### src/rtl/muldiv_seq.sv
// Iterative RV32M multiply/divide unit: one shift-add or restoring-divide
// step per cycle, with valid/ready request and response handshakes.
module muldiv_seq #(
  parameter int XLEN  = 32,
  parameter int CNT_W = 6
) (
  input  logic            clk,
  input  logic            rst,
  input  logic            flush,
  input  logic            req_valid,
  output logic            req_ready,
  input  logic [2:0]      req_op,
  input  logic [XLEN-1:0] req_a,
  input  logic [XLEN-1:0] req_b,
  input  logic [4:0]      req_rd,
  output logic            resp_valid,
  input  logic            resp_ready,
  output logic [XLEN-1:0] resp_data,
  output logic [4:0]      resp_rd,
  output logic            busy
);

  localparam logic [1:0] S_IDLE  = 2'd0;
  localparam logic [1:0] S_CALC  = 2'd1;
  localparam logic [1:0] S_FIXUP = 2'd2;
  localparam logic [1:0] S_DONE  = 2'd3;

  localparam logic [2:0] OP_MUL    = 3'b000;
  localparam logic [2:0] OP_MULH   = 3'b001;
  localparam logic [2:0] OP_MULHSU = 3'b010;
  localparam logic [2:0] OP_DIV    = 3'b100;
  localparam logic [2:0] OP_REM    = 3'b110;

  logic [1:0]        state;
  logic [CNT_W-1:0]  cnt;
  logic [2:0]        op_q;
  logic [4:0]        rd_q;
  logic              neg_q;
  logic [XLEN-1:0]   mag_a;
  logic [XLEN-1:0]   mag_b;
  // Multiply: {product high, multiplier/product low}. Divide: {remainder, quotient}.
  logic [2*XLEN-1:0] acc;

  logic              accept;
  logic              a_signed, b_signed, a_neg, b_neg;
  logic [XLEN-1:0]   abs_a, abs_b;
  logic              special;
  logic [XLEN-1:0]   special_res;
  logic              is_div_q;

  logic [XLEN:0]     mul_sum;
  logic [XLEN:0]     div_shift;
  logic [XLEN:0]     div_diff;
  logic [2*XLEN-1:0] acc_step;
  logic [2*XLEN-1:0] prod_fix;
  logic [XLEN-1:0]   div_sel;
  logic [XLEN-1:0]   fix_res;

  assign req_ready = (state == S_IDLE) && !flush;
  assign busy      = (state != S_IDLE);
  assign accept    = req_valid && req_ready;
  assign is_div_q  = op_q[2];

  always_comb begin
    a_signed = (req_op == OP_MUL) || (req_op == OP_MULH) || (req_op == OP_MULHSU) ||
               (req_op == OP_DIV) || (req_op == OP_REM);
    b_signed = (req_op == OP_MUL) || (req_op == OP_MULH) ||
               (req_op == OP_DIV) || (req_op == OP_REM);
    a_neg    = a_signed && req_a[XLEN-1];
    b_neg    = b_signed && req_b[XLEN-1];
    abs_a    = a_neg ? -req_a : req_a;
    abs_b    = b_neg ? -req_b : req_b;

    special     = 1'b0;
    special_res = '0;
    if (req_op[2] && (req_b == '0)) begin
      special     = 1'b1;
      special_res = req_op[1] ? req_a : '1;
    end else if (((req_op == OP_DIV) || (req_op == OP_REM)) &&
                 (req_a == {1'b1, {(XLEN-1){1'b0}}}) && (req_b == '1)) begin
      special     = 1'b1;
      special_res = req_op[1] ? '0 : {1'b1, {(XLEN-1){1'b0}}};
    end
  end

  always_comb begin
    mul_sum   = {1'b0, acc[2*XLEN-1:XLEN]} + (acc[0] ? {1'b0, mag_a} : '0);
    div_shift = {acc[2*XLEN-1:XLEN], acc[XLEN-1]};
    div_diff  = div_shift - {1'b0, mag_b};
    acc_step  = '0;
    if (is_div_q) begin
      if (!div_diff[XLEN])
        acc_step = {div_diff[XLEN-1:0], acc[XLEN-2:0], 1'b1};
      else
        acc_step = {div_shift[XLEN-1:0], acc[XLEN-2:0], 1'b0};
    end else begin
      acc_step = {mul_sum, acc[XLEN-1:1]};
    end
  end

  always_comb begin
    prod_fix = neg_q ? -acc : acc;
    div_sel  = op_q[1] ? acc[2*XLEN-1:XLEN] : acc[XLEN-1:0];
    fix_res  = '0;
    if (is_div_q)
      fix_res = neg_q ? -div_sel : div_sel;
    else if (op_q == OP_MUL)
      fix_res = prod_fix[XLEN-1:0];
    else
      fix_res = prod_fix[2*XLEN-1:XLEN];
  end

  always_ff @(posedge clk or posedge rst) begin
    if (rst) begin
      state      <= S_IDLE;
      cnt        <= '0;
      op_q       <= '0;
      rd_q       <= '0;
      neg_q      <= 1'b0;
      mag_a      <= '0;
      mag_b      <= '0;
      acc        <= '0;
      resp_valid <= 1'b0;
      resp_data  <= '0;
      resp_rd    <= '0;
    end else if (flush) begin
      state      <= S_IDLE;
      cnt        <= '0;
      resp_valid <= 1'b0;
    end else begin
      case (state)
        S_IDLE: begin
          if (accept) begin
            op_q  <= req_op;
            rd_q  <= req_rd;
            neg_q <= (req_op[2] && req_op[1]) ? a_neg : (a_neg ^ b_neg);
            mag_a <= abs_a;
            mag_b <= abs_b;
            acc   <= req_op[2] ? {{XLEN{1'b0}}, abs_a} : {{XLEN{1'b0}}, abs_b};
            if (special) begin
              state      <= S_DONE;
              resp_valid <= 1'b1;
              resp_data  <= special_res;
              resp_rd    <= req_rd;
            end else begin
              state <= S_CALC;
              cnt   <= CNT_W'(XLEN);
            end
          end
        end
        S_CALC: begin
          acc <= acc_step;
          cnt <= cnt - 1'b1;
          if (cnt == CNT_W'(1))
            state <= S_FIXUP;
        end
        S_FIXUP: begin
          state      <= S_DONE;
          resp_valid <= 1'b1;
          resp_data  <= fix_res;
          resp_rd    <= rd_q;
        end
        S_DONE: begin
          if (resp_ready) begin
            state      <= S_IDLE;
            resp_valid <= 1'b0;
          end
        end
        default: state <= S_IDLE;
      endcase
    end
  end

endmodule

### config.mk
export PLATFORM = ihp-sg13g2
export DESIGN_NAME = muldiv_seq
export DESIGN_NICKNAME = d
export VERILOG_FILES = /design/src/rtl/muldiv_seq.sv
export SDC_FILE = /design/constraint.sdc
export NUM_CORES = 1
export LEC_CHECK = 0
export BUFFER_PORTS_ARGS = -buffer_cell sg13g2_buf_2
export CAP_MARGIN = 20
export CORE_AREA = 25 25 432 354
export CTS_CLUSTER_DIAMETER = 60
export CTS_CLUSTER_SIZE = 4
export DETAILED_ROUTE_END_ITERATION = 12
export DIE_AREA = 0 0 457 379
export HOLD_SLACK_MARGIN = 0.05
export PLACE_DENSITY = 0.46
export RECOVER_POWER = 100
export SETUP_SLACK_MARGIN = 0.4
export SLEW_MARGIN = 20
export SYNTH_ARGS = -nofsm -noshare
export SYNTH_HDL_FRONTEND = slang
export SYNTH_SLANG_ARGS = --single-unit
### constraint.sdc
create_clock -name clk -period 4.2 [get_ports clk]
set_input_delay 0 -clock clk [delete_from_list [all_inputs] [get_ports clk]]
set_output_delay 0 -clock clk [all_outputs]
set_load 0.01 [all_outputs]
### ihp-sg13g2_excerpts/config.mk
# Some lines of ihp-sg13g2/config.mk
# A value set with ?= is a default, which the design's own settings replace.
export DONT_USE_CELLS += \
sg13g2_lgcp_1 \
sg13g2_sighold \
sg13g2_slgcp_1 \
sg13g2_dfrbp_2
export IO_PLACER_V ?= Metal2
export IO_PLACER_H ?= Metal3
export CORE_MARGIN ?= 17.5
export PLACE_DENSITY ?= 0.65
export MIN_ROUTING_LAYER    ?= Metal2
export MAX_ROUTING_LAYER    ?= Metal5
### ihp-sg13g2_excerpts/tech.lef
# Some lines of ihp-sg13g2/lef/sg13g2_tech.lef
LAYER Metal2
  TYPE ROUTING ;
  DIRECTION VERTICAL ;
  PITCH 0.48 ;
  WIDTH 0.20 ;
END Metal2
LAYER Metal3
  TYPE ROUTING ;
  DIRECTION HORIZONTAL ;
  PITCH 0.42 ;
  WIDTH 0.20 ;
END Metal3
LAYER Metal4
  TYPE ROUTING ;
  DIRECTION VERTICAL ;
  PITCH 0.48 ;
  WIDTH 0.20 ;
END Metal4
LAYER Metal5
  TYPE ROUTING ;
  DIRECTION HORIZONTAL ;
  PITCH 0.42 ;
  WIDTH 0.20 ;
END Metal5
# Some lines of ihp-sg13g2/lef/sg13g2_stdcell.lef
SITE CoreSite
  CLASS CORE ;
  SIZE 0.48 BY 3.78 ;
END CoreSite
### ihp-sg13g2_excerpts/setRC.tcl
# Some lines of ihp-sg13g2/setRC.tcl
# kohm/um and pF/um, for estimates until the routed wires are extracted.
set_layer_rc -layer Metal2 -resistance 2.53519E-03 -capacitance 1.69121E-04
set_layer_rc -layer Metal3 -resistance 1.54329E-03 -capacitance 1.82832E-04
set_layer_rc -layer Metal4 -resistance 6.31424E-04 -capacitance 1.66454E-04
set_layer_rc -layer Metal5 -resistance 6.84051E-04 -capacitance 8.57431E-05
set_wire_rc -signal -resistance 2.07259E-03 -capacitance 1.73072E-04
set_wire_rc -clock -resistance 2.48603E-03 -capacitance 1.44812E-04
### ihp-sg13g2_excerpts/cells.lib
/* An excerpt, not the whole library; the values are those that the flow read. It holds, for a
   selection of cell families, the type with the most instances after synthesis of the first run. It
   also covers part of the worst setup path after layout of the first run. Delay tables are given
   for some arcs of that path. Everything else is left out. */
/* ihp-sg13g2/lib/sg13g2_stdcell_typ_1p20V_25C.lib */
library (sg13g2_stdcell_typ_1p20V_25C) {
  delay_model : table_lookup;
  capacitive_load_unit (1,pf);
  leakage_power_unit : "1pW";
  time_unit : "1ns";
  voltage_unit : "1V";
  nom_temperature : 25;
  nom_voltage : 1.2;
  operating_conditions (sg13g2_stdcell_typ_1p20V_25C) {
    process : 1;
    temperature : 25;
    voltage : 1.2;
  }
  lu_table_template (TIMING_DELAY_7x7ds1) {
    variable_1 : input_net_transition;
    variable_2 : total_output_net_capacitance;
  }
  cell (sg13g2_nand2_1) {
    area : 7.2576;
    cell_leakage_power : 81.2456;
    pin (Y) {
      direction : "output";
      function : "!(A*B)";
      max_capacitance : 0.3;
    }
    pin (A) {
      direction : "input";
      capacitance : 0.00288593;
    }
    pin (B) {
      direction : "input";
      capacitance : 0.00297812;
    }
  }
  cell (sg13g2_nand2_2) {
    area : 10.8864;
    pin (Y) {
      direction : "output";
      function : "!(A*B)";
      max_capacitance : 0.6;
      timing () {
        related_pin : "B";
        timing_sense : negative_unate;
        timing_type : combinational;
        cell_fall (TIMING_DELAY_7x7ds1) {
          index_1 ("0.0186, 0.0966, 0.174, 0.3294, 0.6408, 1.263, 2.5074");
          index_2 ("0.001, 0.0468, 0.078, 0.1296, 0.216, 0.36, 0.6");
          values ( \
            "0.0335398, 0.133185, 0.199677, 0.309473, 0.493418, 0.799786, 1.31017", \
            "0.0573555, 0.170153, 0.237361, 0.347459, 0.53152, 0.838136, 1.34871", \
            "0.0707263, 0.201703, 0.271956, 0.383336, 0.567648, 0.874229, 1.38559", \
            "0.0874377, 0.253501, 0.332187, 0.450887, 0.638709, 0.946017, 1.45676", \
            "0.109149, 0.33448, 0.431088, 0.567201, 0.771483, 1.08904, 1.60204", \
            "0.141235, 0.454795, 0.580609, 0.752435, 0.993675, 1.34648, 1.8855", \
            "0.190172, 0.620193, 0.797667, 1.02807, 1.33693, 1.76615, 2.37824" \
          );
        }
      }
    }
    pin (A) {
      direction : "input";
      capacitance : 0.00559162;
    }
    pin (B) {
      direction : "input";
      capacitance : 0.00571313;
    }
  }
  cell (sg13g2_nor2_1) {
    area : 7.2576;
    cell_leakage_power : 82.9235;
    pin (Y) {
      direction : "output";
      function : "!(A+B)";
      max_capacitance : 0.3;
    }
    pin (A) {
      direction : "input";
      capacitance : 0.00304068;
    }
    pin (B) {
      direction : "input";
      capacitance : 0.00291906;
    }
  }
  cell (sg13g2_nor4_2) {
    area : 21.7728;
    pin (Y) {
      direction : "output";
      function : "!(A+B+C+D)";
      max_capacitance : 0.6;
      timing () {
        related_pin : "D";
        timing_sense : negative_unate;
        timing_type : combinational;
        cell_rise (TIMING_DELAY_7x7ds1) {
          index_1 ("0.0186, 0.0966, 0.174, 0.3294, 0.6408, 1.263, 2.5074");
          index_2 ("0.001, 0.0468, 0.078, 0.1296, 0.216, 0.36, 0.6");
          values ( \
            "0.0622659, 0.339914, 0.524625, 0.829638, 1.33947, 2.18925, 3.60652", \
            "0.0865372, 0.365531, 0.550956, 0.856861, 1.36738, 2.21835, 3.6346", \
            "0.10441, 0.392836, 0.578081, 0.88404, 1.39485, 2.24543, 3.66182", \
            "0.129409, 0.45039, 0.636735, 0.941819, 1.453, 2.30386, 3.72115", \
            "0.166101, 0.55329, 0.753328, 1.06395, 1.57442, 2.42375, 3.84058", \
            "0.220015, 0.705173, 0.942359, 1.28658, 1.81679, 2.66525, 4.07752", \
            "0.301002, 0.919793, 1.21571, 1.63282, 2.23821, 3.14494, 4.57077" \
          );
        }
      }
    }
    pin (A) {
      direction : "input";
      capacitance : 0.00575888;
    }
    pin (B) {
      direction : "input";
      capacitance : 0.00571716;
    }
    pin (C) {
      direction : "input";
      capacitance : 0.00567206;
    }
    pin (D) {
      direction : "input";
      capacitance : 0.00553397;
    }
  }
  cell (sg13g2_o21ai_1) {
    area : 9.072;
    cell_leakage_power : 126.64;
    pin (Y) {
      direction : "output";
      function : "!((A1+A2)*B1)";
      max_capacitance : 0.3;
      timing () {
        related_pin : "A2";
        timing_sense : negative_unate;
        timing_type : combinational;
        cell_rise (TIMING_DELAY_7x7ds1) {
          index_1 ("0.0186, 0.0966, 0.174, 0.3294, 0.6408, 1.263, 2.5074");
          index_2 ("0.001, 0.0234, 0.039, 0.0648, 0.108, 0.18, 0.3");
          values ( \
            "0.0584838, 0.216364, 0.323736, 0.501108, 0.797254, 1.29094, 2.11355", \
            "0.0878974, 0.251992, 0.359716, 0.537206, 0.834034, 1.32767, 2.1505", \
            "0.108542, 0.286795, 0.394957, 0.572486, 0.869307, 1.3633, 2.186", \
            "0.138326, 0.351492, 0.466028, 0.646014, 0.942668, 1.43697, 2.25916", \
            "0.182284, 0.454787, 0.590403, 0.787454, 1.09313, 1.58775, 2.4096", \
            "0.246029, 0.602823, 0.773941, 1.01491, 1.36082, 1.8818, 2.7062", \
            "0.341258, 0.812032, 1.03885, 1.34698, 1.78162, 2.39048, 3.28783" \
          );
        }
      }
    }
    pin (A1) {
      direction : "input";
      capacitance : 0.00337155;
    }
    pin (A2) {
      direction : "input";
      capacitance : 0.0033406;
    }
    pin (B1) {
      direction : "input";
      capacitance : 0.00320963;
    }
  }
}
# ---- Yosys cells after proc, flatten, opt, wreduce, memory -nomap -nowiden
# Cells that the tools add are included.
dict set report totals {
  reg_bits 183
  latch_bits 0
  ram_bits 0
  romBits 0
  inputBits 77
  elab_cells 109
  memories 0
}
dict set report op_classes {
  addsub 7
  multipliers 0
  div_mod_pow 0
  n_lt_le_gt_ge 0
  eq_ne 17
  shift 0
  n_mux 41
  bitwise_logic 2
  reduce_logical 31
}
# cell count
set op_table {}
lappend op_table {{32-bit two-way mux} 14}
lappend op_table {{64-bit two-way mux} 4}
lappend op_table {{64-bit case mux with 2 select lines} 1}
lappend op_table {{32-bit negator} 3}
lappend op_table {{32-bit equality test (second input constant)} 2}
lappend op_table {{64-bit negator} 1}
lappend op_table {{32-bit case mux with 2 select lines} 1}
lappend op_table {{32-bit by 32-bit adder with 33-bit output} 1}
lappend op_table {{33-bit by 32-bit subtractor with 33-bit output} 1}
lappend op_table {{32-bit logical NOT} 1}
lappend op_table {{6-bit two-way mux} 3}
lappend op_table {{3-bit != test (second input constant)} 5}
lappend op_table {{6-bit case mux with 2 select lines} 1}
lappend op_table {{3-bit AND reduction} 4}
lappend op_table {{2-bit two-way mux} 5}
lappend op_table {{5-bit two-way mux} 2}
lappend op_table {{5-bit case mux with 2 select lines} 1}
lappend op_table {{1-bit logical AND} 8}
lappend op_table {{2-bit case mux with 4 select lines} 1}
lappend op_table {{4-bit AND reduction} 2}
lappend op_table {{1-bit logical OR} 7}
lappend op_table {{1-bit two-way mux} 7}
lappend op_table {{3-bit equality test (second input constant)} 2}
lappend op_table {{6-bit by 1-bit equality test with 1-bit output (second input constant)} 1}
lappend op_table {{15 further kinds} 20}

# ---- Logic depth before layout (Yosys ltp)
# Gate-level depths: netlist of the first run.
dict set report depth {
  ltp_word 10
  ltp_mapped 20
}

# ---- Least setup slack after synthesis of the first run
# OpenSTA, ideal clock, no wires.
dict set report synth_path {
  path_type {register to register}
  startpoint {register acc[0]}
  endpoint {register resp_data[31]}
  t_arrival_ns 2.374
  required_time_ns 4.078
  setup_slack_ns 1.704
  stages_incl_launch_ff 20
  path_buffers 6
  period_less_slack_ns 2.496
  cell_sequence {dfrbpq_1 -> buf_8 -> or3_1 -> buf_2 -> or4_1 -> buf_2 -> nor4_2 -> nand4_1 -> or4_1 -> buf_2 -> or3_1 -> buf_4 -> or3_1 -> buf_2 -> or3_1 -> nand2b_2 -> o21ai_1 -> xnor2_1 -> o21ai_1 -> nand2_1}
}
dict set report synth_between {
  elab_chain_cells 5
}
# element line_no
set synth_lines {}
lappend synth_lines {{start: declaration} 42} ;# logic [2*XLEN-1:0] acc;
lappend synth_lines {{start signal: assignment} 139} ;# acc <= req_op[2] ? {{XLEN{1'b0}}, abs_a} : {{XLEN{1'b0}}, abs_b};
lappend synth_lines {{start signal: assignment} 152} ;# acc <= acc_step;
lappend synth_lines {{64-bit negator / 32-bit two-way mux (equally long branches)} {102, 103}}
lappend synth_lines {{64-bit two-way mux / 32-bit negator (equally long branches)} {102, 106}}
lappend synth_lines {{32-bit two-way mux, on equally long branches} {107, 106}}
lappend synth_lines {{32-bit two-way mux (*)} 105} ;# if (is_div_q)
lappend synth_lines {{32-bit case mux with 2 select lines (*)} 131} ;# case (state)
lappend synth_lines {{end signal: assignment} 143} ;# resp_data <= special_res;
lappend synth_lines {{end signal: assignment} 160} ;# resp_data <= fix_res;
lappend synth_lines {{end: declaration} 18} ;# output logic [XLEN-1:0] resp_data,
# Mark *: on every way between the ends. The rest lies on a longest branch, timed or not.
# A chain may end at the register's enable or synchronous reset.

# ---- Worst setup path in the final report of the first run
dict set report layout_path {
  startpoint {input req_a[3]}
  endpoint {register resp_data[18]}
}
dict set report layout_between {
  elab_chain_cells 8
}
# element line_no
set layout_lines {}
lappend layout_lines {{start: declaration} 13} ;# input logic [XLEN-1:0] req_a,
lappend layout_lines {{32-bit equality test (*)} 80} ;# (req_a == {1'b1, {(XLEN-1){1'b0}}}) && (req_b == '1)) begin
lappend layout_lines {{1-bit logical AND (*)} 79} ;# end else if (((req_op == OP_DIV) || (req_op == OP_REM)) &&
lappend layout_lines {{1-bit logical AND (*)} 80}
lappend layout_lines {{32-bit two-way mux} 79}
lappend layout_lines {{32-bit two-way mux} 76} ;# if (req_op[2] && (req_b == '0)) begin
lappend layout_lines {{32-bit two-way mux} 140} ;# if (special) begin
lappend layout_lines {{32-bit two-way mux} 133} ;# if (accept) begin
lappend layout_lines {{32-bit case mux with 2 select lines} 131}
# Mark *: on every way between the ends. The rest lies on a longest branch, timed or not. The select of a mux whose other input is x is not followed.

# ---- Use of the excerpt's cells after synthesis of the first run
# lib_cell count total_area_um2
set synth_cells_by_type {}
lappend synth_cells_by_type {o21ai_1 322 2921.2}
lappend synth_cells_by_type {nand2_1 277 2010.4}
lappend synth_cells_by_type {nor2_1 218 1582.2}
lappend synth_cells_by_type {nor4_2 9 196.0}
lappend synth_cells_by_type {nand2_2 3 32.7}
lappend synth_cells_by_type {{other types (39)} 1667 26074.3}
lappend synth_cells_by_type {total 2496 32816.6}

# ---- Slew, load and delay along the final worst setup path of the first run
# With extracted wires. A load is pins plus wire; the timer also models wire resistance, so a delay can differ from the table's value at that load.
dict set report layout_launch {
  path_type {input to register}
  input_arrival_ns 0.0000
}
# lib_cell pins edge_in_out wire_delay_in_ns input_transition_ns load_pF cell_delay_ns out_arrival_ns
set layout_arcs {}
lappend layout_arcs {dlygate4sd3_1 {A to X} {fall to fall} 0.0002 0.0005 0.0052 0.3636 0.3638}
lappend layout_arcs {buf_1 {A to X} {fall to fall} 0.0000 0.0430 0.0265 0.1251 0.4890}
lappend layout_arcs {or4_1 {A to X} {fall to fall} 0.0004 0.0880 0.0102 0.2451 0.7345}
lappend layout_arcs {nor4_2 {D to Y} {fall to rise} 0.0000 0.0632 0.0430 0.3303 1.0649}
lappend layout_arcs {nand4_1 {A to Y} {rise to fall} 0.0024 0.4046 0.0266 0.4132 1.4805}
lappend layout_arcs {nor4_1 {C to Y} {fall to rise} 0.0007 0.3589 0.0130 0.3306 1.8118}
lappend layout_arcs {nand3b_1 {C to Y} {rise to fall} 0.0001 0.2953 0.0394 0.3886 2.2005}
lappend layout_arcs {nor4_1 {B to Y} {fall to rise} 0.0017 0.3521 0.0132 0.3367 2.5390}
lappend layout_arcs {a21oi_2 {B1 to Y} {rise to fall} 0.0002 0.2880 0.0186 0.1101 2.6492}
lappend layout_arcs {o21ai_1 {A2 to Y} {fall to rise} 0.0003 0.0933 0.0244 0.2571 2.9066}
lappend layout_arcs {nand2_2 {B to Y} {rise to fall} 0.0004 0.2655 0.0242 0.1570 3.0640}
lappend layout_arcs {nor2_2 {A to Y} {fall to rise} 0.0002 0.1124 0.0461 0.2084 3.2727}
lappend layout_arcs {nand2_1 {B to Y} {rise to fall} 0.0007 0.2281 0.0058 0.1093 3.3827}
lappend layout_arcs {buf_1 {A to X} {fall to fall} 0.0000 0.0678 0.0664 0.2235 3.6062}
lappend layout_arcs {nor3_1 {B to Y} {fall to rise} 0.0013 0.2091 0.0058 0.1642 3.7717}
lappend layout_arcs {a221oi_1 {C1 to Y} {rise to fall} 0.0001 0.1273 0.0060 0.0736 3.8454}
lappend layout_arcs {nand3_1 {B to Y} {fall to rise} 0.0001 0.1204 0.0023 0.0666 3.9120}
dict set report layout_path_end {
  t_arrival_ns 3.9120
  required_time_ns 4.3820
  setup_slack_ns 0.4700
}

==> impl_metrics.ini, run 1 <==
[run_status]
result_of_the_run = complete, but fails checks
failed_checks = max-fanout violations

[sta]
finalHoldViolations = 0
period_needed_ns = 3.73
finalHoldWorstSlack_ns = 0.107
rsz_0062_raised_after_global_routing = false
timing.final.ws_setup_ns = 0.470
slew_limit_fails = 0
max_slew_margin_pct = 75.0
final_clock_period_utilization_by_the_worst_path_pct = 88.8
number_of_max_fanout_violations_in_the_final_report = 1
setup_tns_ns = 0
worst_clock_skew_ns = 0.00945
worst-slew-pin-transition_ns = 0.628
peak_clock_frequency_supported_by_timing_mhz = 268
setup-violations-final = 0

[final_layout]
commonest_cells_after_routing_fill_and_taps_aside = sg13g2_o21ai_1, sg13g2_nand2_1, sg13g2_buf_1
drive_above_1_share_pct = 6.04
finalNetCount = 2688
final.fill_count = 9179
multi_input_area_um2 = 19400
finalCoreUtilization_pct = 26.3
register_area_um2 = 8960
insertedDiodeCount = 0
syn_to_final_growth_pct = 6.08
layout.cells.most_common = sg13g2_o21ai_1

[route]
wl_per_cell_um = 38.2
detailedRoute.firstIterationViolations = 1230
routed_wl_mm = 100
detail_route.vias_per_cell = 6.89
1st_pass_router_iterations = 5
final_antenna_net_count = 0
drt_drc_violations_left = 0
detailroute.via_count = 18030

[clocking]
sink_count = 183
htree_num_levels = 5
tritoncts = built
cts_root_buffer = sg13g2_buf_16
clockBufferDepth = 3
worstSkewPairLatency_ns = 0.31
cts_post_setup_buffers_inserted = 0
clk_transition_reported_paths_ns = 0.02
cts_inserted_buffers = 49

[setup_path]
cp.required_ns = 4.38
critical_path.startpoint_type = primary input
standard_cell_with_the_maximum_stage_delay_on_the_critical_path = sg13g2_nand4_1
crit_arrival_ns = 3.91
crit_chain = dlygate4sd3_1 > buf_1 > or4_1 > nor4_2 > nand4_1 > nor4_1 > nand3b_1 > nor4_1 > a21oi_2 > o21ai_1 > nand2_2 > nor2_2 > nand2_1 > buf_1 > nor3_1 > a221oi_1 > nand3_1
cpPeakStageDelay_ns = 0.41
r2r_cells = 15
critical_path.endpoint_type = register
worst_path_max_fanout = 8
critPathKind = primary input to register

[yosys]
ys_seq_elements = 183
synth_fp_nets = 2573
yosys_warnings = 1
seq_area_frac_synth_pct = 27.3
post_synth.cell_area_avg_um2 = 13.1
synthesis.instances = 2496
synth_cell_types = 44
mappedNetlistArea_um2 = 32800

[floorplanning]
width_of_the_chip_um = 457
initial_utilization_pct = 24.8
dieHeight_um = 379
core_area_um2 = 132000
core.rowCount = 86
fp.dieArea_um2 = 173000
pin_count = 117
tapCellCount = 0

[job]
cap_viol_max_count = 0

[grt]
vias_in_the_first_global_route = 17823
global_route.usage.total_pct = 7.35
wire_length_of_the_first_global_routing_pass_mm = 143
grt_max_degree = 17
globalRoute.totalOverflow = 0
antenna_found_initial = 0

[power_and_ir_drop]
totalPowerFinal_mw = 8.74
p_per_area_nw_per_um2 = 251
total_leakage_power_nw = 6240
vdd.ir_drop.worst_v = 0.00587

[placement]
dp_worst_setup_slack_ns = 0.471
finalWeightedCongestion = 0.490
buffer_ports.inserted = 116
post-dp-hpwl_mm = 82.5

[worst_hold_path]
worstHoldPathCells = 3
hp-class = primary input to register
==> logic make-up after synthesis <==
| family | share of synthesized area, % |
|---|---|
| flops | 27.3 |
| mux | 4.09 |
| compound gates | 20.2 |
| xor+xnor | 11.1 |
| simple gates | 23.8 |
| buf+inv | 13.5 |
==> final timing paths <==
kind | startpoint | slack, ns | to
max in group asynchronous | rst | 2.87 | mag_a[19]$_DFFE_PP0P_
worst max-delay path | req_a[3] | 0.47 | resp_data[18]$_DFFE_PP0P_
min in group asynchronous | rst | 0.24 | resp_data[18]$_DFFE_PP0P_
worst max register to register | acc[36]$_DFFE_PP0P_ | 0.64 | acc[48]$_DFFE_PP0P_
worst min register to register | resp_rd[4]$_DFFE_PP0P_ | 0.28 | resp_rd[4]$_DFFE_PP0P_
worst min-delay path | req_b[27] | 0.11 | mag_b[27]$_DFFE_PP0P_
==> area by class of cell <==
cell class | count | area share, %
repair buffers | 413 | 10.8
inverters | 83 | 1.36
clock inverters | 9 | 0.141
flip-flops and latches | 183 | 25.8
multi-input cells | 1881 | 55.6
clock buffers | 49 | 6.38
==> sequential cells by signal (all words and copies together) (netlist names), 3 cells and up <==
name	flops
resp_rd	5
cnt	6
op_q	3
mag_a	32
acc	64
mag_b	32
resp_data	32
rd_q	5
==> metal layers <==
metal | part of all wire, % | track usage, % | vias to the layer above | wire length, um
Metal1 | - | - | 8794 | -
Metal2 | 48 | 16.7 | 8691 | 47800
Metal3 | 48 | 12.9 | 535 | 48200
Metal4 | 3.8 | 0.135 | 10 | 3830
Metal5 | 0.13 | 0 | - | 125
==> through the flow <==
stage | std cells | cell area (um^2)
after floorplan | 2496 | 32800
after global placement | 2493 | 31600
after detailed placement | 2493 | 31600
after CTS | 2617 | 35000
after global routing | 2618 | 34800
final | 2618 | 34800
==> where the power goes <==
| group | internal [mW] | switching, mW |
|---|---|---|
| clock network | 1.70 | 0.720 |
| logic | 1.15 | 1.79 |
| registers | 2.96 | 0.411 |
| total | 5.81 | 2.92 |
==> what timing repair did <==
item                       in CTS  in global routing
hold buffers                   66                  1
setup endpoints to repair       0                 19
hold endpoints to repair       88                  1
resized for setup               0                  1
==> critical path, delay by kind of cell <==
| kind | cells | cell delay (ns) |
|---|---|---|
| buffers and inverters | 3 | 0.71 |
| and+or+nand+nor | 11 | 2.76 |
| AOI/OAI and AO/OA | 3 | 0.44 |
==> synthesized netlist by cell type (all sizes together) <==
cell type  instances  share of area (%)
nand2b            40                1.1
nor3              61                1.7
xor2              67                3.0
dfrbpq           183                 27
inv               83                1.4
nor2b             36                1.0
a21oi            169                4.8
nand3b             9               0.35
a221oi            76                3.4
or3               26                1.0
nor2             223                5.0
nand4             22               0.73
and2              39                1.1
xnor2            183                8.1
o21ai            322                8.9
nor4              22                1.0
mux2              74                4.1
or4               21               0.95
a22oi             59                2.0
nand3             55                1.5
and3              20               0.77
buf              349                 12
nand2            280                6.2
and4               4               0.18
or2               42                1.2
a21o              31                1.2
No activity file was read; power rests on OpenSTA's default activity.
==> run 2: changes to the inputs <==
--- a/config.mk
+++ b/config.mk
@@ -9,12 +9,12 @@
 export CAP_MARGIN = 20
 export CORE_AREA = 25 25 432 354
 export CTS_CLUSTER_DIAMETER = 60
-export CTS_CLUSTER_SIZE = 4
 export DETAILED_ROUTE_END_ITERATION = 12
 export DIE_AREA = 0 0 457 379
 export HOLD_SLACK_MARGIN = 0.05
 export PLACE_DENSITY = 0.46
 export RECOVER_POWER = 100
+export REMOVE_ABC_BUFFERS = 1
 export SETUP_SLACK_MARGIN = 0.4
 export SLEW_MARGIN = 20
 export SYNTH_ARGS = -nofsm -noshare
==> impl_metrics.ini, run 2 (same netlist as run 1, synthesis figures left out) <==
[sta]
final_clock_period_utilization_by_the_worst_path_pct = 89.4
period_needed_ns = 3.76
number_of_max_fanout_violations_in_the_final_report = 1
worst-slew-pin-transition_ns = 0.597
setup-violations-final = 0
rsz_0062_raised_after_global_routing = false
slew_limit_fails = 0
setup_tns_ns = 0
timing.final.ws_setup_ns = 0.444
finalHoldViolations = 0
worst_clock_skew_ns = 0.00803
max_slew_margin_pct = 76.2
peak_clock_frequency_supported_by_timing_mhz = 266
finalHoldWorstSlack_ns = 0.109

[route]
detail_route.vias_per_cell = 6.84
detailroute.via_count = 17948
routed_wl_mm = 102
drt_drc_violations_left = 0
detailedRoute.firstIterationViolations = 1200
final_antenna_net_count = 0
wl_per_cell_um = 38.7
1st_pass_router_iterations = 5

[grt]
antenna_found_initial = 0
grt_max_degree = 17
global_route.usage.total_pct = 7.47
globalRoute.totalOverflow = 0
wire_length_of_the_first_global_routing_pass_mm = 145
vias_in_the_first_global_route = 18155

[setup_path]
cp.required_ns = 4.38
critical_path.startpoint_type = primary input
r2r_cells = 16
r2r-start = mag_b[0]$_DFFE_PP0P_
critPathKind = primary input to register
reg2reg_slack_ns = 0.58
r2r_end = acc[57]$_DFFE_PP0P_
critical_path.endpoint_type = register
worst_path_max_fanout = 7
crit_arrival_ns = 3.94

[worst_hold_path]
hold_end = mag_b[25]$_DFFE_PP0P_
hp-class = primary input to register
hp-start = req_b[25]
worstHoldPathCells = 4

[power_and_ir_drop]
totalPowerFinal_mw = 8.75
vdd.ir_drop.worst_v = 0.00821
p_per_area_nw_per_um2 = 251
total_leakage_power_nw = 6220

[clocking]
sink_count = 183
cts_inserted_buffers = 49
clockBufferDepth = 3
tritoncts = built
htree_num_levels = 5
worstSkewPairLatency_ns = 0.30
clk_transition_reported_paths_ns = 0.02
cts_root_buffer = sg13g2_buf_16

[run_status]
result_of_the_run = complete, but fails checks
failed_checks = max-fanout violations

[final_layout]
registers.top_by_ff_count = acc
syn_to_final_growth_pct = 6.23
commonest_cells_after_routing_fill_and_taps_aside = sg13g2_o21ai_1, sg13g2_buf_1, sg13g2_nand2_1
number_of_flip_flops_in_the_largest_register = 64
finalNetCount = 2694
layout.cells.most_common = sg13g2_o21ai_1
insertedDiodeCount = 0
drive_above_1_share_pct = 6.14

[placement]
dp_worst_setup_slack_ns = 0.437
buffer_ports.inserted = 116
finalWeightedCongestion = 0.512
post-dp-hpwl_mm = 83.5

[floorplanning]
dieHeight_um = 379
pin_count = 117
tapCellCount = 0
core_area_um2 = 132000
width_of_the_chip_um = 457
fp.dieArea_um2 = 173000
initial_utilization_pct = 24.8
core.rowCount = 86

[job]
cap_viol_max_count = 0
==> run 2: changes by cell type in the layout (fill, tap and decap cells not counted), sizes merged <==
cell / before / now
dlygate4sd3: 67 / 65
buf: 395 / 403
==> run 2: metal layers <==
| metal | vias to the layer above | routed length, um | global-route usage (%) |
|---|---|---|---|
| Metal1 | 8809 | - | - |
| Metal2 | 8679 | 47900 | 16.2 |
| Metal3 | 442 | 50500 | 13.6 |
| Metal4 | 18 | 2940 | 0.246 |
| Metal5 | - | 365 | 0 |
==> run 2: how the worst max path moves through the flow <==
| stage | start | to | cells after the start |
|---|---|---|---|
| finish | req_a[3] | resp_data[18]$_DFFE_PP0P_ | 18 |
| global route | req_b[0] | resp_data[18]$_DFFE_PP0P_ | 18 |
| CTS | req_a[3] | resp_data[18]$_DFFE_PP0P_ | 17 |
| detailed placement | req_a[3] | resp_data[18]$_DFFE_PP0P_ | 16 |
| global placement | req_a[3] | resp_data[18]$_DFFE_PP0P_ | 16 |
| floorplan | state[0]$_DFFE_PP0P_ | acc[55]$_DFFE_PP0P_ | 4 |
==> run 2: power by group <==
| group | internal [mW] | switching (mW) |
|---|---|---|
| registers | 2.96 | 0.414 |
| clock network | 1.70 | 0.720 |
| logic | 1.15 | 1.80 |
| total | 5.81 | 2.93 |
==> run 2: repair_timing <==
item	in CTS	in global routing
hold buffers	65	0
hold endpoints to repair	94	0
resized for setup	0	1
setup buffers	0	3
endpoints found under the setup margin	0	30
==> run 2: layout make-up <==
class / count / area (um^2)
fillers: 9245 / 97300
multi-input cells: 1881 / 19400
flip-flops and latches: 183 / 8960
repair buffers: 419 / 3770
clock buffers: 49 / 2220
inverters: 83 / 472
clock inverters: 9 / 49.0
==> run 2: per-stage QoR <==
stage,instances,area (um^2),util [%]
CTS,2621,35000,26.5
global route,2624,34900,26.4
detailed placement,2498,31700,24.0
finish,2624,34900,26.4
global placement,2498,31700,24.0
floorplan,2147,28900,-
==> run 2: worst max-delay path, stage by stage <==
cell                  delay [ns]
sg13g2_dlygate4sd3_1        0.37
sg13g2_buf_1                0.12
sg13g2_or4_1                0.24
sg13g2_nor4_2               0.41
sg13g2_nand4_1              0.20
sg13g2_buf_1                0.19
sg13g2_nor4_1               0.31
sg13g2_nand3b_1             0.37
sg13g2_nor4_2               0.25
sg13g2_a21oi_2              0.12
sg13g2_o21ai_1              0.30
sg13g2_nand2_2              0.23
sg13g2_nor2_2               0.19
sg13g2_nand2_2              0.12
sg13g2_buf_1                0.25
sg13g2_nor3_2               0.12
sg13g2_a221oi_1             0.06
sg13g2_nand3_1              0.07
==> run 3: changes to the inputs <==
==> constraint.sdc (replaced) <==
create_clock -name clk -period 4.8 [get_ports clk]
set_input_delay 0 -clock clk [delete_from_list [all_inputs] [get_ports clk]]
set_output_delay 0 -clock clk [all_outputs]
set_load 0.01 [all_outputs]
==> impl_metrics.ini, run 3 (same netlist as run 1, synthesis figures left out) <==
[run_status]
result_of_the_run = complete, but fails checks
failed_checks = max-fanout violations

[clocking]
htree_num_levels = 5
cts_inserted_buffers = 49
clockBufferDepth = 3
cts_root_buffer = sg13g2_buf_16
worstSkewPairLatency_ns = 0.32
sink_count = 183
tritoncts = built
clk_transition_reported_paths_ns = 0.02

[sta]
period_needed_ns = 4.10
peak_clock_frequency_supported_by_timing_mhz = 244
worst-slew-pin-transition_ns = 0.598
slew_limit_fails = 0
finalHoldViolations = 0
max_slew_margin_pct = 76.1
final_clock_period_utilization_by_the_worst_path_pct = 85.4
rsz_0062_raised_after_global_routing = false
setup_tns_ns = 0
setup-violations-final = 0
number_of_max_fanout_violations_in_the_final_report = 1
worst_clock_skew_ns = 0.0313

[route]
final_antenna_net_count = 0
routed_wl_mm = 103
metal4_wirelength_mm = 3.46
metal3WireLength_mm = 50.3
length_of_routed_wiring_on_metal2_mm = 48.5
detail_route.vias_per_cell = 6.84
detailroute.via_count = 17929
drt_drc_violations_left = 0
wl_per_cell_um = 39.3
detailedRoute.firstIterationViolations = 1098
1st_pass_router_iterations = 5

[grt]
vias_in_the_first_global_route = 18023
global_route.usage.total_pct = 7.58
grt_max_degree = 17
antenna_found_initial = 0
globalRoute.totalOverflow = 0
wire_length_of_the_first_global_routing_pass_mm = 147

[floorplanning]
width_of_the_chip_um = 457
initial_utilization_pct = 24.8
dieHeight_um = 379
fp.dieArea_um2 = 173000
core.rowCount = 86
core_area_um2 = 132000
tapCellCount = 0
pin_count = 117

[power_and_ir_drop]
total_leakage_power_nw = 6240
p_per_area_nw_per_um2 = 220
vdd.ir_drop.worst_v = 0.00480

[setup_path]
critical_path.startpoint_type = primary input
critical_path.endpoint_type = register
cp.required_ns = 4.97
worst_path_max_fanout = 8
critPathKind = primary input to register
crit_arrival_ns = 4.27

[final_layout]
register_area_um2 = 8960
commonest_cells_after_routing_fill_and_taps_aside = sg13g2_o21ai_1, sg13g2_nand2_1, sg13g2_buf_1
finalCoreUtilization_pct = 26.4
insertedDiodeCount = 0
number_of_flip_flops_in_the_largest_register = 64
multi_input_area_um2 = 19400
final.fill_count = 9213
registers.top_by_ff_count = acc
finalNetCount = 2690
syn_to_final_growth_pct = 6.29
layout.cells.most_common = sg13g2_o21ai_1
drive_above_1_share_pct = 5.95

[placement]
buffer_ports.inserted = 116
finalWeightedCongestion = 0.514
post-dp-hpwl_mm = 84.6

[job]
cap_viol_max_count = 0

[worst_hold_path]
hp-class = primary input to register
[run 3: cell types whose count changed in the layout (fill, tap and decap cells not counted), sizes merged]
cell and delta:
dlygate4sd3 +7, buf -11
[run 3: stage by stage]
| step | hold slack, ns | cells | total power, mW | area, um^2 | setup slack, ns |
|---|---|---|---|---|---|
| 2_1_floorplan | 0.0445 | 2147 | 4.57 | 28900 | 1.45 |
| 3_3_place_gp | 0.200 | 2490 | 5.50 | 31600 | 1.09 |
| 3_5_place_dp | 0.204 | 2490 | 5.51 | 31600 | 1.05 |
| 4_1_cts | 0.0510 | 2613 | 7.68 | 34900 | 1.03 |
| 5_1_grt | 0.0543 | 2620 | 8.06 | 34900 | 0.357 |
| 6_report | 0.105 | 2620 | 7.68 | 34900 | 0.701 |
[run 3: area by class of cell]
type	count	share of cell area (%)
Inverter	83	1.35
Timing Repair Buffer	415	10.9
Clock inverter	9	0.140
Sequential cell	183	25.7
Multi-Input combinational cell	1881	55.5
Clock buffer	49	6.37
[run 3: timing repair]
item	CTS	global route
hold buffers	65	7
endpoints found under the hold margin	97	8
resized for setup	0	0
setup buffers	0	0
[run 3: worst paths after layout]
check	depth (start not counted)	slack [ns]	start	end
worst max register to register	15	0.99	acc[36]$_DFFE_PP0P_	acc[42]$_DFFE_PP0P_
max in group asynchronous	8	2.96	rst	acc[49]$_DFFE_PP0P_
worst min register to register	2	0.29	resp_rd[4]$_DFFE_PP0P_	resp_rd[4]$_DFFE_PP0P_
worst max-delay path	14	0.70	req_b[0]	resp_data[19]$_DFFE_PP0P_
min in group asynchronous	3	0.42	rst	cnt[3]$_DFFE_PP0P_
worst min-delay path	4	0.11	req_b[4]	mag_b[4]$_DFFE_PP0P_
[run 3: per-layer routing]
metal	up-vias	global-route usage (%)	share of wire, %
Metal1	8811	-	-
Metal2	8642	16.7	47
Metal3	456	13.5	49
Metal4	20	0.348	3.4
Metal5	-	0.119	0.56
[run 3: critical path, cell delays in order]
cell                  delay, ns
sg13g2_dlygate4sd3_1       0.35
sg13g2_buf_1               0.14
sg13g2_nor4_1              0.47
sg13g2_nand4_1             0.44
sg13g2_nor4_2              0.23
sg13g2_nand3b_1            0.40
sg13g2_nor4_2              0.32
sg13g2_and2_1              0.26
sg13g2_nand3_1             0.43
sg13g2_nor2_1              0.54
sg13g2_nand2_1             0.39
sg13g2_nor3_1              0.16
sg13g2_a221oi_1            0.06
sg13g2_o21ai_1             0.07
[run 3: power by group]
| group | switching (mW) | internal (mW) |
|---|---|---|
| combinational | 1.58 | 1.01 |
| clock | 0.640 | 1.49 |
| sequential | 0.365 | 2.59 |
| total | 2.59 | 5.09 |
